===== src/rtl/adc_spi_sampler.sv =====
// rtl/adc_spi_sampler.sv - periodic serial ADC reader with power-of-two averaging
//
// Purpose: a period timer triggers a chip-select framed SCLK burst to an
// ADC081S021-style converter. The data bits of each frame are shifted in
// MSB-first and accumulated. Every 2^AVG_LOG2 frames the truncated mean is
// published on ADC_value_o with a one-cycle dataValid_STRB_o.
//
// Ports:
//   clk_i            system clock, rising edge
//   rst_i            synchronous reset, active-high
//   enable_i         sample-timer enable (0 also clears overrun_o)
//   samplePeriod_i   clk_i cycles between triggers, 0 = no triggers
//   adc_miso_i       serial data from the ADC
//   adc_cs_n_o       ADC chip select, active-low
//   adc_sclk_o       ADC serial clock, idle high
//   ADC_value_o      latest (averaged) sample
//   dataValid_STRB_o one-cycle strobe, ADC_value_o updated
//   busy_o           conversion frame in progress
//   overrun_o        sticky, a trigger arrived while not idle

module adc_spi_sampler #(
  parameter int ADC_BITWIDTH    = 8,
  parameter int CLK_DIV         = 4,
  parameter int FRAME_BITS      = 16,
  parameter int DATA_MSB_POS    = 3,
  parameter int AVG_LOG2        = 2,
  parameter int PERIOD_BITWIDTH = 16
) (
  input  logic                       clk_i,
  input  logic                       rst_i,
  input  logic                       enable_i,
  input  logic [PERIOD_BITWIDTH-1:0] samplePeriod_i,
  input  logic                       adc_miso_i,
  output logic                       adc_cs_n_o,
  output logic                       adc_sclk_o,
  output logic [ADC_BITWIDTH-1:0]    ADC_value_o,
  output logic                       dataValid_STRB_o,
  output logic                       busy_o,
  output logic                       overrun_o
);

  localparam int ACC_W = ADC_BITWIDTH + AVG_LOG2;
  localparam int CNT_W = AVG_LOG2 + 1;
  localparam int DIV_W = (CLK_DIV > 1) ? $clog2(CLK_DIV) : 1;
  localparam int BIT_W = (FRAME_BITS > 1) ? $clog2(FRAME_BITS) : 1;

  localparam logic [PERIOD_BITWIDTH-1:0] PERIOD_ONE = PERIOD_BITWIDTH'(1);
  localparam logic [DIV_W-1:0]           DIV_ONE    = DIV_W'(1);
  localparam logic [DIV_W-1:0]           DIV_LAST   = DIV_W'(CLK_DIV - 1);
  localparam logic [BIT_W-1:0]           BIT_ONE    = BIT_W'(1);
  localparam logic [BIT_W-1:0]           BIT_LAST   = BIT_W'(FRAME_BITS - 1);
  localparam logic [BIT_W-1:0]           DATA_FIRST = BIT_W'(DATA_MSB_POS);
  localparam logic [BIT_W-1:0]           DATA_LAST  = BIT_W'(DATA_MSB_POS + ADC_BITWIDTH - 1);
  localparam logic [CNT_W-1:0]           CNT_ONE    = CNT_W'(1);
  localparam logic [CNT_W-1:0]           CNT_LAST   = CNT_W'((1 << AVG_LOG2) - 1);

  typedef enum logic [2:0] {
    S_IDLE,
    S_SETUP,
    S_LOW,
    S_HIGH,
    S_DONE
  } state_t;

  state_t                       state_q;
  logic [PERIOD_BITWIDTH-1:0]   period_q, period_d;
  logic                         trigger;
  logic [DIV_W-1:0]             div_q;
  logic [BIT_W-1:0]             bit_q;
  logic [ADC_BITWIDTH-1:0]      shreg_q;
  logic [ACC_W-1:0]             acc_q;
  logic [ACC_W-1:0]             acc_sum;
  logic [CNT_W-1:0]             cnt_q;
  logic                         cs_n_q, sclk_q, strobe_q, busy_q, overrun_q;
  logic [ADC_BITWIDTH-1:0]      value_q;
  logic                         div_last;
  logic                         in_window;

  // Period timer: wraps in the trigger cycle, parked at 0 when disabled.
  always_comb begin
    trigger  = 1'b0;
    period_d = '0;
    if (enable_i && (samplePeriod_i != '0)) begin
      if (period_q == samplePeriod_i - PERIOD_ONE) begin
        trigger = 1'b1;
      end else begin
        period_d = period_q + PERIOD_ONE;
      end
    end
  end

  always_ff @(posedge clk_i) begin
    if (rst_i) begin
      period_q <= '0;
    end else begin
      period_q <= period_d;
    end
  end

  assign div_last  = (div_q == DIV_LAST);
  assign in_window = (bit_q >= DATA_FIRST) && (bit_q <= DATA_LAST);
  // Accumulator is wide enough for 2^AVG_LOG2 full-scale samples.
  assign acc_sum   = acc_q + ACC_W'(shreg_q);

  always_ff @(posedge clk_i) begin
    if (rst_i) begin
      state_q   <= S_IDLE;
      div_q     <= '0;
      bit_q     <= '0;
      shreg_q   <= '0;
      acc_q     <= '0;
      cnt_q     <= '0;
      cs_n_q    <= 1'b1;
      sclk_q    <= 1'b1;
      value_q   <= '0;
      strobe_q  <= 1'b0;
      busy_q    <= 1'b0;
      overrun_q <= 1'b0;
    end else begin
      strobe_q <= 1'b0;
      if (!enable_i) begin
        overrun_q <= 1'b0;
      end else if (trigger && (state_q != S_IDLE)) begin
        overrun_q <= 1'b1;
      end

      case (state_q)
        S_IDLE: begin
          if (trigger) begin
            state_q <= S_SETUP;
            cs_n_q  <= 1'b0;
            busy_q  <= 1'b1;
            div_q   <= '0;
            bit_q   <= '0;
          end
        end
        S_SETUP: begin
          if (div_last) begin
            div_q   <= '0;
            sclk_q  <= 1'b0;
            state_q <= S_LOW;
          end else begin
            div_q <= div_q + DIV_ONE;
          end
        end
        S_LOW: begin
          if (div_last) begin
            div_q   <= '0;
            sclk_q  <= 1'b1;
            state_q <= S_HIGH;
            // MISO was driven on the falling edge and is stable by the rising one.
            if (in_window) begin
              shreg_q <= {shreg_q[ADC_BITWIDTH-2:0], adc_miso_i};
            end
          end else begin
            div_q <= div_q + DIV_ONE;
          end
        end
        S_HIGH: begin
          if (div_last) begin
            div_q <= '0;
            if (bit_q == BIT_LAST) begin
              state_q <= S_DONE;
              cs_n_q  <= 1'b1;
              busy_q  <= 1'b0;
            end else begin
              bit_q   <= bit_q + BIT_ONE;
              sclk_q  <= 1'b0;
              state_q <= S_LOW;
            end
          end else begin
            div_q <= div_q + DIV_ONE;
          end
        end
        S_DONE: begin
          state_q <= S_IDLE;
          if (cnt_q == CNT_LAST) begin
            value_q  <= acc_sum[ACC_W-1:AVG_LOG2];
            strobe_q <= 1'b1;
            acc_q    <= '0;
            cnt_q    <= '0;
          end else begin
            acc_q <= acc_sum;
            cnt_q <= cnt_q + CNT_ONE;
          end
        end
        default: state_q <= S_IDLE;
      endcase
    end
  end

  assign adc_cs_n_o       = cs_n_q;
  assign adc_sclk_o       = sclk_q;
  assign ADC_value_o      = value_q;
  assign dataValid_STRB_o = strobe_q;
  assign busy_o           = busy_q;
  assign overrun_o        = overrun_q;

endmodule


===== config.mk =====
export PLATFORM = ihp-sg13g2
export DESIGN_NAME = adc_spi_sampler
export DESIGN_NICKNAME = d
export VERILOG_FILES = /design/src/rtl/adc_spi_sampler.sv
export SDC_FILE = /design/constraint.sdc
export NUM_CORES = 1
export LEC_CHECK = 0
export BUFFER_PORTS_ARGS = -buffer_cell sg13g2_buf_2
export CAP_MARGIN = 10
export CORE_AREA = 17 17 149 152
export CTS_CLUSTER_SIZE = 8
export DETAILED_ROUTE_END_ITERATION = 6
export DIE_AREA = 0 0 166 169
export PLACE_DENSITY = 0.67
export SLEW_MARGIN = 5
export SYNTH_ARGS = -nofsm -noshare
export SYNTH_HDL_FRONTEND = slang
export SYNTH_SLANG_ARGS = --single-unit

===== constraint.sdc =====
create_clock -name clk_i -period 3.2 [get_ports clk_i]
set_input_delay 0.48 -clock clk_i [delete_from_list [all_inputs] [get_ports clk_i]]
set_output_delay 0.48 -clock clk_i [all_outputs]
set_load 0.01 [all_outputs]

==> reports/metrics.yaml <==
dp_hpwl_um: 8280
grt_max_degree: 17
postCtsSetupBuffers: 0
tns_ps: 0
synth_xor_xnor_area_share: 0.0912
ys_seq_area_frac: 0.422
rr_startpoint: "state_q[0]"
via_count: 3093
min_from: "ADC_value_o[5]"
grtUsageTotal: 0.0546
period_share: 0.578
startpoint: "samplePeriod_i[1]"
drive_gt1_frac: 0.0936
drt-metal2-wl_um: 5990
clk_path_buf_depth: 2
final_nets: 562
finClkSkew_ps: 4.01
die_w_um: 166
wl_per_cell_um: 19.5
synth_seq_cells: 59
cts-resized-gates: 0
crit_cells: 9
place.gp.congestion: 0.471
violations: "fanout limit"
wl_metal4_um: 275
routed_wl_um: 10700
grt_pass1_vias: 3120
metal3WireLength_um: 4390
netlist_area_um2: 6840
ir_drop_v: 0.00165
cts_made_buffers: 17
synthSimpleGateAreaFrac: 0.253
fp.dieArea_um2: 28100
drt_first_pass_iters: 4
clk_pin_slew_worst_paths_ps: 30
syn_to_final_growth_pct: 12.7
dp_worst_setup_slack_ps: 1020
core_area_um2: 17400
synth_comb_area_leader: "simple AND/OR/NAND/NOR gates"
worst_pin_slew_ps: 427
setup_viol: 0
fin_ws_ps: 1350
worstPathCellList: "buf_2 > nor4_2 > xnor2_1 > nand3b_1 > a221oi_1 > nand4_1 > nand3b_1 > buf_1 > nor2_1"
hp-class: "reg2reg"
drtIter0Drc: 171
critical_path_buf_inv_count: 2
path_common_cell: "nand3b_1"
p_leak_nw: 631
arrival_ps: 2060
root_buffer: "buf_4"
drc: 0
final_cell_mix: "dfrbpq_1, tiehi, nor2_1, o21ai_1, nand2_1"
relSlewSlack: 0.830
drv_fanout: 1
rsz0062_at_grt: "false"
hold_viol: 0
max_freq_mhz: 541
worst_path_largest_cell_delay_ps: 340
netlist_instances: 457
clock_sinks: 59
htreeDepth: 4
grt_pass1_wl_um: 18000
grt-ovfl-total: 0
muxShareOfSynthArea: 0.0292
die_h_um: 169
taps: 0
via_per_inst: 5.68
io_buffer_count: 32
yosys_warnings: 1
ant_nets: 0
rows: 35
syn_area_per_cell_um2: 15.0
netlist-cell-type-count: 33
worstHoldPathCells: 2
status: "finished with violations"
cp_max_fo: 8
num_io_pins: 33
cp_top_family: "simple AND/OR/NAND/NOR gates"
synth_compound_area_frac: 0.134
synth_ff_type: "dfrbpq_1"
clk_latency_ps: 330
crit_required_ps: 3410
crit_type: "in2reg"
initial_core_util: 0.393
period_minus_slack_ps: 1850
cp-start-kind: "primary input"
end_kind: "flip-flop"
drv_slew: 0
fill_cells: 1086
reg2regPathDepth: 9
antenna_found_initial: 0
antenna_cells: 0
p_per_area_nw_per_um2: 213
cap_violations: 0
cts_tree: "done"
crit_slowest_cell: "nand4_1"
hold_buffers: 0
[registers in the layout (all words and copies together) (netlist names)]
register,cells
ADC_value_o,8
acc_q,10
adc_cs_n_o,1
adc_sclk_o,1
bit_q,4
busy_o,1
cnt_q,3
dataValid_STRB_o,1
div_q,2
overrun_o,1
period_q,16
shreg_q,8
state_q,3
[synthesized netlist by cell type (11+ instances only)]
| cell | n | share of area |
|---|---|---|
| a21oi_1 | 25 | 0.033 |
| and2_1 | 17 | 0.023 |
| buf_1 | 30 | 0.032 |
| dfrbpq_1 | 59 | 0.42 |
| inv_1 | 21 | 0.017 |
| mux2_1 | 11 | 0.029 |
| nand2_1 | 33 | 0.035 |
| nand3_1 | 12 | 0.016 |
| nand4_1 | 14 | 0.022 |
| nor2_1 | 54 | 0.057 |
| nor3_1 | 15 | 0.020 |
| o21ai_1 | 38 | 0.050 |
| xnor2_1 | 26 | 0.055 |
| xor2_1 | 17 | 0.036 |
[worst paths after layout]
| kind | endpoint | slack, ps |
|---|---|---|
| hold / removal | ADC_value_o[5] | 280 |
| setup reg to reg | ADC_value_o[7] | 1390 |
| setup / recovery | period_q[15] | 1350 |
| hold reg to reg | ADC_value_o[5] | 280 |
[worst register-to-register path, stage by stage, from the launching register on]
cell      delay (ps)
dfrbpq_1         260
nor2_1           130
and2_1           190
nand2_1          170
buf_1            200
nand3_1          300
inv_1            160
nand2_1           90
and3_1           100
o21ai_1           80
[power breakdown]
group          internal (mW)  switching, mW  total, mW
clock                  0.380          0.213      0.594
sequential             0.995        0.00128      0.997
combinational         0.0182         0.0320     0.0502
total                   1.39          0.246       1.64
[layout make-up]
type / count / area, um2 / area share
inverter: 21 / 114 / 0.0148
tie: 59 / 428 / 0.0555
clock buffer: 17 / 392 / 0.0508
clock inverter: 5 / 27.2 / 0.00353
sequential: 59 / 2890 / 0.375
timing repair buffer: 46 / 392 / 0.0508
multi-input combinational: 338 / 3470 / 0.450
[logic make-up after synthesis]
| kind of cell | after synthesis |
|---|---|
| simple gates | 194 |
| compound gates | 90 |
| flops | 59 |
| buf+inv | 59 |
| xor+xnor | 43 |
| mux | 11 |
| other cells | 1 |
[routing by layer]
| layer | GRT usage | vias up | part of all wire |
|---|---|---|---|
| Metal1 | - | 1711 | - |
| Metal2 | 0.149 | 1328 | 0.56 |
| Metal3 | 0.0791 | 54 | 0.41 |
| Metal4 | 0 | 0 | 0.026 |
| Metal5 | 0 | - | 0 |
[per-stage QoR]
| step | total power, mW | area (um2) | cells | util | hold WS [ps] |
|---|---|---|---|---|---|
| floorplan | 1.04 | 7260 | 515 | - | 256 |
| global placement | 1.05 | 7290 | 523 | 0.419 | 267 |
| detailed placement | 1.06 | 7290 | 523 | 0.419 | 271 |
| CTS | 1.65 | 7710 | 545 | 0.443 | 280 |
| global route | 1.70 | 7710 | 545 | 0.443 | 295 |
| finish | 1.64 | 7710 | 545 | 0.443 | 279 |
(Power assumes the default switching activity.)
